## src/rtl/lcd_cmd_sched.sv

```systemverilog
`default_nettype none
// ============================================================================
// Module   : lcd_cmd_sched
// Purpose  : Buffers host commands and issues them one at a time to the LCD
//            engine while it is idle; tracks write-out through to done.
// Options  : LCD_SCHED_ILLEGAL_FILTER_EN - drop codes 12-15 at the host port
// Revision : 1.0 - initial release
// ============================================================================
module lcd_cmd_sched #(
    parameter int DEPTH = 8,
    parameter int CNT_W = 8
) (
    input  logic             clk,
    input  logic             reset,
    input  logic [3:0]       host_cmd,
    input  logic             host_valid,
    output logic             host_ready,
    output logic [3:0]       cmd,
    output logic             cmd_valid,
    input  logic             busy,
    input  logic             done,
    output logic             seq_done,
    output logic             err_illegal,
    output logic [CNT_W-1:0] issued_cnt
);

    localparam int c_ADDR_W = $clog2(DEPTH);

    typedef enum logic [2:0] {
        S_INIT  = 3'd0,
        S_IDLE  = 3'd1,
        S_ISSUE = 3'd2,
        S_HOLD  = 3'd3,
        S_WAIT  = 3'd4,
        S_FLUSH = 3'd5,
        S_END   = 3'd6
    } state_t;

    state_t             r_state;
    logic [3:0]         r_mem [DEPTH];
    logic [c_ADDR_W:0]  r_wr_ptr;
    logic [c_ADDR_W:0]  r_rd_ptr;
    logic               r_sealed;
    logic [3:0]         r_cmd;
    logic               r_cmd_valid;
    logic               r_seq_done;
    logic               r_err_illegal;
    logic [CNT_W-1:0]   r_issued_cnt;

    logic               w_empty;
    logic               w_full;
    logic               w_host_ready;
    logic               w_accept;
    logic               w_push;
    logic               w_pop;
    logic               w_err_set;
    logic [3:0]         w_head;

    // Extra pointer MSB distinguishes full from empty when the indices match
    assign w_empty      = (r_wr_ptr == r_rd_ptr);
    assign w_full       = (r_wr_ptr[c_ADDR_W] != r_rd_ptr[c_ADDR_W]) &&
                          (r_wr_ptr[c_ADDR_W-1:0] == r_rd_ptr[c_ADDR_W-1:0]);
    assign w_host_ready = !w_full && !r_sealed && (r_state != S_INIT);
    assign w_accept     = host_valid && w_host_ready;
    assign w_head       = r_mem[r_rd_ptr[c_ADDR_W-1:0]];
    assign w_pop        = (r_state == S_IDLE) && !w_empty && !busy;

`ifdef LCD_SCHED_ILLEGAL_FILTER_EN
    logic w_in_illegal;
    assign w_in_illegal = (host_cmd[3:2] == 2'b11);
    assign w_push       = w_accept && !w_in_illegal;
    assign w_err_set    = w_accept && w_in_illegal;
`else
    logic w_head_illegal;
    assign w_head_illegal = (w_head[3:2] == 2'b11);
    assign w_push         = w_accept;
    assign w_err_set      = w_pop && w_head_illegal;
`endif

    always_ff @(posedge clk or posedge reset) begin
        if (reset) begin
            r_wr_ptr <= '0;
            r_rd_ptr <= '0;
            r_sealed <= 1'b0;
            for (int i = 0; i < DEPTH; i++) begin
                r_mem[i] <= 4'd0;
            end
        end else begin
            if (w_push) begin
                r_mem[r_wr_ptr[c_ADDR_W-1:0]] <= host_cmd;
                r_wr_ptr <= r_wr_ptr + (c_ADDR_W+1)'(1);
            end
            if (w_pop) begin
                r_rd_ptr <= r_rd_ptr + (c_ADDR_W+1)'(1);
            end
            // Write-out is the last command of a sequence; refuse anything after it
            if (w_accept && (host_cmd == 4'd0)) begin
                r_sealed <= 1'b1;
            end
        end
    end

    always_ff @(posedge clk or posedge reset) begin
        if (reset) begin
            r_state       <= S_INIT;
            r_cmd         <= 4'd0;
            r_cmd_valid   <= 1'b0;
            r_seq_done    <= 1'b0;
            r_err_illegal <= 1'b0;
            r_issued_cnt  <= '0;
        end else begin
            r_cmd_valid <= 1'b0;
            if (w_err_set) begin
                r_err_illegal <= 1'b1;
            end
            case (r_state)
                S_INIT: begin
                    if (!busy) begin
                        r_state <= S_IDLE;
                    end
                end
                S_IDLE: begin
                    if (w_pop) begin
                        r_cmd       <= w_head;
                        r_cmd_valid <= 1'b1;
                        r_state     <= S_ISSUE;
                    end
                end
                S_ISSUE: begin
                    if (r_issued_cnt != {CNT_W{1'b1}}) begin
                        r_issued_cnt <= r_issued_cnt + CNT_W'(1);
                    end
                    r_state <= (r_cmd == 4'd0) ? S_FLUSH : S_HOLD;
                end
                // Engine raises busy one cycle late, so busy is not trusted here
                S_HOLD: begin
                    r_state <= S_WAIT;
                end
                S_WAIT: begin
                    if (!busy) begin
                        r_state <= S_IDLE;
                    end
                end
                S_FLUSH: begin
                    if (done) begin
                        r_seq_done <= 1'b1;
                        r_state    <= S_END;
                    end
                end
                S_END: begin
                    r_state <= S_END;
                end
                default: begin
                    r_state <= S_INIT;
                end
            endcase
        end
    end

    assign host_ready  = w_host_ready;
    assign cmd         = r_cmd;
    assign cmd_valid   = r_cmd_valid;
    assign seq_done    = r_seq_done;
    assign err_illegal = r_err_illegal;
    assign issued_cnt  = r_issued_cnt;

endmodule
`default_nettype wire

```

## config.mk

```make
export PLATFORM = ihp-sg13g2
export DESIGN_NAME = lcd_cmd_sched
export DESIGN_NICKNAME = d
export VERILOG_FILES = /design/src/rtl/lcd_cmd_sched.sv
export SDC_FILE = /design/constraint.sdc
export NUM_CORES = 1
export LEC_CHECK = 0
export BUFFER_PORTS_ARGS = -buffer_cell sg13g2_buf_2
export CAP_MARGIN = 5
export CORE_UTILIZATION = 30
export CTS_BUF_LIST = sg13g2_buf_4
export DETAILED_ROUTE_END_ITERATION = 7
export GPL_TIMING_DRIVEN = 0
export PLACE_DENSITY = 0.52
export SLEW_MARGIN = 20
export SYNTH_ARGS = -nofsm -noshare
export SYNTH_HDL_FRONTEND = slang
export SYNTH_SLANG_ARGS = --single-unit
```

## constraint.sdc

```tcl
create_clock -name clk -period 1.47 [get_ports clk]
set_input_delay 0.294 -clock clk [delete_from_list [all_inputs] [get_ports clk]]
set_output_delay 0.294 -clock clk [all_outputs]
set_load 0.03 [all_outputs]
```

## ihp-sg13g2_excerpts/config.mk

```make
# Some lines of ihp-sg13g2/config.mk
# The design's config.mk overrides what is set with ?=.
export DONT_USE_CELLS += \
sg13g2_lgcp_1 \
sg13g2_sighold \
sg13g2_slgcp_1 \
sg13g2_dfrbp_2
export IO_PLACER_V ?= Metal2
export IO_PLACER_H ?= Metal3
export CORE_MARGIN ?= 17.5
export PLACE_DENSITY ?= 0.65
export MIN_ROUTING_LAYER    ?= Metal2
export MAX_ROUTING_LAYER    ?= Metal5
```

## ihp-sg13g2_excerpts/tech.lef

```lef
# Some lines of ihp-sg13g2/lef/sg13g2_tech.lef
LAYER Metal1
  TYPE ROUTING ;
  DIRECTION HORIZONTAL ;
  PITCH 0.42 ;
  WIDTH 0.16 ;
END Metal1
LAYER Metal2
  TYPE ROUTING ;
  DIRECTION VERTICAL ;
  PITCH 0.48 ;
  WIDTH 0.20 ;
END Metal2
LAYER Metal3
  TYPE ROUTING ;
  DIRECTION HORIZONTAL ;
  PITCH 0.42 ;
  WIDTH 0.20 ;
END Metal3
LAYER Metal4
  TYPE ROUTING ;
  DIRECTION VERTICAL ;
  PITCH 0.48 ;
  WIDTH 0.20 ;
END Metal4
LAYER Metal5
  TYPE ROUTING ;
  DIRECTION HORIZONTAL ;
  PITCH 0.42 ;
  WIDTH 0.20 ;
END Metal5
# Some lines of ihp-sg13g2/lef/sg13g2_stdcell.lef
SITE CoreSite
  CLASS CORE ;
  SIZE 0.48 BY 3.78 ;
END CoreSite
```

## ihp-sg13g2_excerpts/setRC.tcl

```tcl
# Some lines of ihp-sg13g2/setRC.tcl
# Resistance in kohm and capacitance in pF, per um of wire. Final timing uses extracted values instead.
set_layer_rc -layer Metal2 -resistance 2.53519E-03 -capacitance 1.69121E-04
set_layer_rc -layer Metal3 -resistance 1.54329E-03 -capacitance 1.82832E-04
set_layer_rc -layer Metal4 -resistance 6.31424E-04 -capacitance 1.66454E-04
set_layer_rc -layer Metal5 -resistance 6.84051E-04 -capacitance 8.57431E-05
set_wire_rc -signal -resistance 2.07259E-03 -capacitance 1.73072E-04
set_wire_rc -clock -resistance 2.48603E-03 -capacitance 1.44812E-04
```

## ihp-sg13g2_excerpts/cells.lib

```liberty
/* Excerpt of the cell library that the flow read, with its values unchanged. It holds, for a
   selection of cell families, the type with the most instances after synthesis. Some cells of the
   worst setup path after synthesis are included. Delay tables are given for some arcs of that path,
   cut to the rows and columns near its slews and loads. Of an arc's conditions, only those that set
   its delay on the path are kept. Further tables are examples, with their first few index points
   only. Everything else is left out. */
/* ihp-sg13g2/lib/sg13g2_stdcell_typ_1p20V_25C.lib */
library (sg13g2_stdcell_typ_1p20V_25C) {
  delay_model : table_lookup;
  capacitive_load_unit (1,pf);
  leakage_power_unit : "1pW";
  time_unit : "1ns";
  voltage_unit : "1V";
  nom_temperature : 25;
  nom_voltage : 1.2;
  operating_conditions (sg13g2_stdcell_typ_1p20V_25C) {
    process : 1;
    temperature : 25;
    voltage : 1.2;
  }
  lu_table_template (TIMING_DELAY_7x7ds1) {
    variable_1 : input_net_transition;
    variable_2 : total_output_net_capacitance;
  }
  power_lut_template (passive_POWER_7x1ds1) {
    variable_1 : input_transition_time;
  }
  cell (sg13g2_dfrbpq_1) {
    area : 48.9888;
    cell_leakage_power : 510.516;
    pin (Q) {
      direction : "output";
      function : "IQ";
    }
    pin (CLK) {
      direction : "input";
      capacitance : 0.00276968;
      internal_power () {
        rise_power (passive_POWER_7x1ds1) {
          index_1 ("0.0186, 0.0966, 0.174");
          values ( \
            "0.0110468, 0.0106605, 0.0106869" \
          );
        }
      }
    }
    pin (D) {
      direction : "input";
      capacitance : 0.00141962;
    }
    pin (RESET_B) {
      direction : "input";
      capacitance : 0.00508666;
    }
    ff (IQ,IQN) {
      clear : "RESET_B'";
      clocked_on : "CLK";
      next_state : "D";
    }
  }
  cell (sg13g2_inv_1) {
    area : 5.4432;
    pin (Y) {
      direction : "output";
      function : "!(A)";
      timing () {
        related_pin : "A";
        timing_sense : negative_unate;
        timing_type : combinational;
        cell_fall (TIMING_DELAY_7x7ds1) {
          index_1 ("0.0186, 0.0966");
          index_2 ("0.001, 0.0234");
          values ( \
            "0.0198838, 0.0721482", \
            "0.0396842, 0.11785" \
          );
        }
      }
    }
    pin (A) {
      direction : "input";
      capacitance : 0.00286745;
    }
  }
  cell (sg13g2_mux2_1) {
    area : 18.144;
    cell_leakage_power : 246.339;
    pin (X) {
      direction : "output";
      function : "(!S*A0)+(S*A1)";
      timing () {
        related_pin : "S";
        timing_sense : negative_unate;
        timing_type : combinational;
        when : "(A0 * !A1)";
        cell_rise (TIMING_DELAY_7x7ds1) {
          index_1 ("0.174, 0.3294");
          index_2 ("0.001, 0.0234, 0.039");
          values ( \
            "0.169573, 0.238893, 0.282511", \
            "0.198968, 0.268352, 0.312032" \
          );
        }
      }
    }
    pin (A0) {
      direction : "input";
      capacitance : 0.00278055;
    }
    pin (A1) {
      direction : "input";
      capacitance : 0.00288461;
    }
    pin (S) {
      direction : "input";
      capacitance : 0.00505031;
    }
  }
  cell (sg13g2_nand3_1) {
    area : 9.072;
    cell_leakage_power : 87.1848;
    pin (Y) {
      direction : "output";
      function : "!(A*B*C)";
    }
    pin (A) {
      direction : "input";
      capacitance : 0.00287977;
    }
    pin (B) {
      direction : "input";
      capacitance : 0.00300949;
    }
    pin (C) {
      direction : "input";
      capacitance : 0.00297917;
    }
  }
  cell (sg13g2_nand4_1) {
    area : 10.8864;
    pin (Y) {
      direction : "output";
      function : "!(A*B*C*D)";
      timing () {
        related_pin : "D";
        timing_sense : negative_unate;
        timing_type : combinational;
        cell_fall (TIMING_DELAY_7x7ds1) {
          index_1 ("0.0966, 0.174");
          index_2 ("0.001, 0.0234, 0.039");
          values ( \
            "0.108794, 0.289985, 0.412895", \
            "0.1265, 0.313436, 0.436884" \
          );
        }
      }
    }
    pin (A) {
      direction : "input";
      capacitance : 0.00287103;
    }
    pin (B) {
      direction : "input";
      capacitance : 0.00301034;
    }
    pin (C) {
      direction : "input";
      capacitance : 0.00302907;
    }
    pin (D) {
      direction : "input";
      capacitance : 0.00299934;
    }
  }
  cell (sg13g2_nor4_2) {
    area : 21.7728;
    pin (Y) {
      direction : "output";
      function : "!(A+B+C+D)";
      timing () {
        related_pin : "C";
        timing_sense : negative_unate;
        timing_type : combinational;
        cell_rise (TIMING_DELAY_7x7ds1) {
          index_1 ("0.0186, 0.0966, 0.174");
          index_2 ("0.001, 0.0468, 0.078");
          values ( \
            "0.0914896, 0.366506, 0.550948", \
            "0.115165, 0.392629, 0.577629", \
            "0.13108, 0.416917, 0.602156" \
          );
        }
      }
    }
    pin (A) {
      direction : "input";
      capacitance : 0.00575888;
    }
    pin (B) {
      direction : "input";
      capacitance : 0.00571716;
    }
    pin (C) {
      direction : "input";
      capacitance : 0.00567206;
    }
    pin (D) {
      direction : "input";
      capacitance : 0.00553397;
    }
  }
  cell (sg13g2_xnor2_1) {
    area : 14.5152;
    cell_leakage_power : 194.767;
    pin (Y) {
      direction : "output";
      function : "!(A^B)";
    }
    pin (A) {
      direction : "input";
      capacitance : 0.00562179;
    }
    pin (B) {
      direction : "input";
      capacitance : 0.00508831;
    }
  }
}
```

# ---- The excerpt's cells in the synthesized netlist
# cell n area_um2
set synth_cell_usage {}
lappend synth_cell_usage {dfrbpq_1 59 2890.3}
lappend synth_cell_usage {mux2_1 42 762.0}
lappend synth_cell_usage {xnor2_1 13 188.7}
lappend synth_cell_usage {nand3_1 10 90.7}
lappend synth_cell_usage {nand4_1 9 98.0}
lappend synth_cell_usage {inv_1 9 49.0}
lappend synth_cell_usage {nor4_2 2 43.5}
lappend synth_cell_usage {{types not in the excerpt (20)} 70 983.4}
lappend synth_cell_usage {total 214 5105.7}

# ---- Slew, load and delay along the worst setup path after synthesis
# OpenSTA, ideal clock, no wires.
dict set report synth_path_start {
  path_type {input port to flip-flop}
  input_arrival_ns 0.2940
}
# cell arc edges input_transition_ns fanout load_pF cell_delay_ns t_out_ns
set synth_path_arcs {}
lappend synth_path_arcs {inv_1 {A -> Y} {rise -> fall} 0.0000 2 0.0113 0.0363 0.3303}
lappend synth_path_arcs {nor4_2 {C -> Y} {fall -> rise} 0.0367 4 0.0125 0.1660 0.4963}
lappend synth_path_arcs {nand4_1 {D -> Y} {rise -> fall} 0.1670 4 0.0200 0.2831 0.7794}
lappend synth_path_arcs {mux2_1 {S -> X} {fall -> rise} 0.2527 1 0.0014 0.1857 0.9652}
dict set report synth_capture {
  t_arrival_ns 0.9652
  t_required_ns 1.3521
  slack_ns 0.3869
}

==> flow_metrics.tcl <==
set metrics [dict create \
    outcome "finished, violations left" \
    violations "fanout limit, setup timing" \
    synth_warnings 1 \
    root_buffer "buf_4" \
    max_slew_margin_pct 86.1 \
    slew_viol_final 0 \
    dr_wl_metal3_mm 4.47 \
    final_cells 299 \
    yosysTopAreaCell "dfrbpq_1" \
    max_freq_ghz 0.670 \
    ys_types 27 \
    drt-wirelength-per-cell_um 29.1 \
    globalplace.congestion 0.457 \
    critPathKind "register to output port" \
    cp_cell_sequence "buf_8, xnor2_1, nand4_1, buf_4, buf_8, and2_1, buf_4" \
    via_per_inst 6.21 \
    dp_slack_ns 0.00615 \
    synth_top_cell_area_share_pct 56.6 \
    syn_to_final_growth_pct 16.7 \
    overflow 0 \
    fin_skew_ns 0.00807 \
    cp_slowest_cell "dfrbpq_1" \
    final_antenna_net_count 0 \
    hold_buffers 0 \
    period_minus_slack_ns 1.49 \
    cts_tree "built" \
    nets 305 \
    reg2reg_setup_slack_ns 0.06 \
    metal4_length_um 42 \
    place_inst 257 \
    syn-num-nets 223 \
    firstDrtPassIters 4 \
    r2r-start "r_state[2]" \
    drtIter0Drc 86 \
    grt_pass1_vias 2040 \
    htreeDepth 4 \
    n_tap_cell 0 \
    dpl.hpwl_mm 6.34 \
    wirelength_mm 8.71 \
    cp_slowest_stage_delay_ns 0.19 \
    worstPathArrival_ns 1.20 \
    cp-end-kind "output port" \
    finalSetupViolCount 1 \
    final_cell_mix "dfrbpq_1, mux2_1, buf_1" \
    numPortBuffers 24 \
    tightestPinTransition_ns 0.348 \
    cp-start-kind "register" \
    grt_pass1_wl_mm 13.5 \
    clk_latency_ns 0.28 \
    crit_fanout 8 \
    syn_inst 214 \
    start_util_pct 30.5 \
    final.period_utilization_pct 102 \
    p_leak_uw 0.704 \
    seq_area_frac_synth_pct 56.6 \
    power_density_mw_per_mm2 588 \
    min_from "host_cmd[3]" \
    fanout_violations 1 \
    synth_seq_cells 59 \
    post-route-drc-count 0 \
    synth_area_leaders "dfrbpq_1, mux2_1, mux4_1, xnor2_1, buf_8" \
    io_pins 25 \
    drive_gt1_share_pct 21.7 \
    cts_buffer_depth 2 \
    synth_top_flop_cell "dfrbpq_1" \
    antenna_found_initial 0 \
    netlist_area_sq_mm 0.00511 \
    peakVddDrop_uv 4730 \
    core-area_sq_mm 0.0167 \
    grt_max_degree 17 \
    maxCapViolations 0 \
    hold_class "primary input to register" \
    cts.sinks 59 \
    cts_inserted_buffers 17 \
    cp.required_ns 1.18 \
    rsz0062_at_grt "true" \
    grt_usage_pct 4.58 \
    clkSlewWorstSetupHoldPaths_ns 0.04 \
    syn_avg_cell_area_sq_um 23.9 \
    drt-metal2-wl_mm 4.19 \
    hold_viol_final 0 \
    die_h_um 165 \
    fp.dieW_um 165 \
    setup_ws_ns -0.0231 \
    num_vias 1857 \
    insertedDiodeCount 0 \
    rows 34 \
    timing.critical_path.from "r_wr_ptr[1]" \
    die_area_sq_mm 0.0274 \
    mostFrequentLayoutCell "dfrbpq_1" \
]
[per-stage QoR]
stage / power (uW) / hold WS [ns] / instance area [sq um] / util (%) / setup TNS (ns)
2_1_floorplan: 2570 / 0.286 / 5110 / - / 0
3_3_place_gp: 2670 / 0.277 / 5330 / 31.9 / 0
3_5_place_dp: 2690 / 0.282 / 5460 / 32.7 / 0
4_1_cts: 3520 / 0.207 / 5800 / 34.7 / -0.0208
5_1_grt: 3640 / 0.199 / 5960 / 35.7 / -0.199
6_report: 3500 / 0.221 / 5960 / 35.7 / -0.0231
[Yosys cell counts (all sizes together) (5+ instances only)]
cell,n
nand2,6
nor4,6
mux2,42
nand2b,5
mux4,8
nor3,6
nand4,9
nand3,10
buf,10
nor2,10
xnor2,13
inv,9
dfrbpq,59
[worst paths after layout]
kind / to / cells after the start
min in group asynchronous: r_mem[5] / 3
max in group asynchronous: r_mem[22] / 5
min reg2reg: seq_done / 1
min: r_mem[15] / 2
max: host_ready / 7
max reg2reg: r_mem[21] / 7
[cells by family (layout without fill, tap and decap cells)]
family          Yosys count  in the layout  synth area share [%]
buf+inv                  19            104                  4.62
flops                    59             59                  56.6
xor+xnor                 17             17                  4.83
compound gates            8              8                  1.49
mux                      50             50                  20.9
simple gates             61             61                  11.5
[power breakdown]
| group | switching (uW) | internal (uW) |
|---|---|---|
| registers | 37.9 | 2270 |
| clock network | 391 | 429 |
| logic | 217 | 161 |
[area by class of cell]
cell class | count | area (sq um)
Fill cell | 1060 | 10800
Sequential cell | 59 | 2890
Multi-Input combinational cell | 136 | 1990
Timing Repair Buffer | 63 | 570
Clock buffer | 17 | 247
Buffer | 10 | 187
Inverter | 9 | 50.8
Clock inverter | 5 | 27.2
[repair_timing]
action                     4_1_cts  5_1_grt
pin swaps                        2        6
setup endpoints to repair        6       27
setup buffers                    4       16
resized for setup                4        3
[state kept, by name, indices dropped and copies added, names as in the netlist]
register / flops
cmd_valid: 1
r_sealed: 1
err_illegal: 1
issued_cnt: 8
cmd: 4
r_rd_ptr: 4
seq_done: 1
r_mem: 32
r_state: 3
r_wr_ptr: 4
[worst max-delay path, delay by kind of cell (launching register included)]
family        cells  cell delay [ns]
xor+xnor          1             0.11
buf+inv           4             0.37
flops             1             0.19
simple gates      2             0.25
[metal layers]
layer | vias to the layer above | GRT usage [%] | share of wire [%]
Metal3 | 10 | 8.35 | 51
Metal2 | 856 | 10.1 | 48
Metal5 | - | 0 | 0.11
Metal1 | 988 | - | -
Metal4 | 3 | 0 | 0.48
No activity file was read; power rests on OpenSTA's default activity.
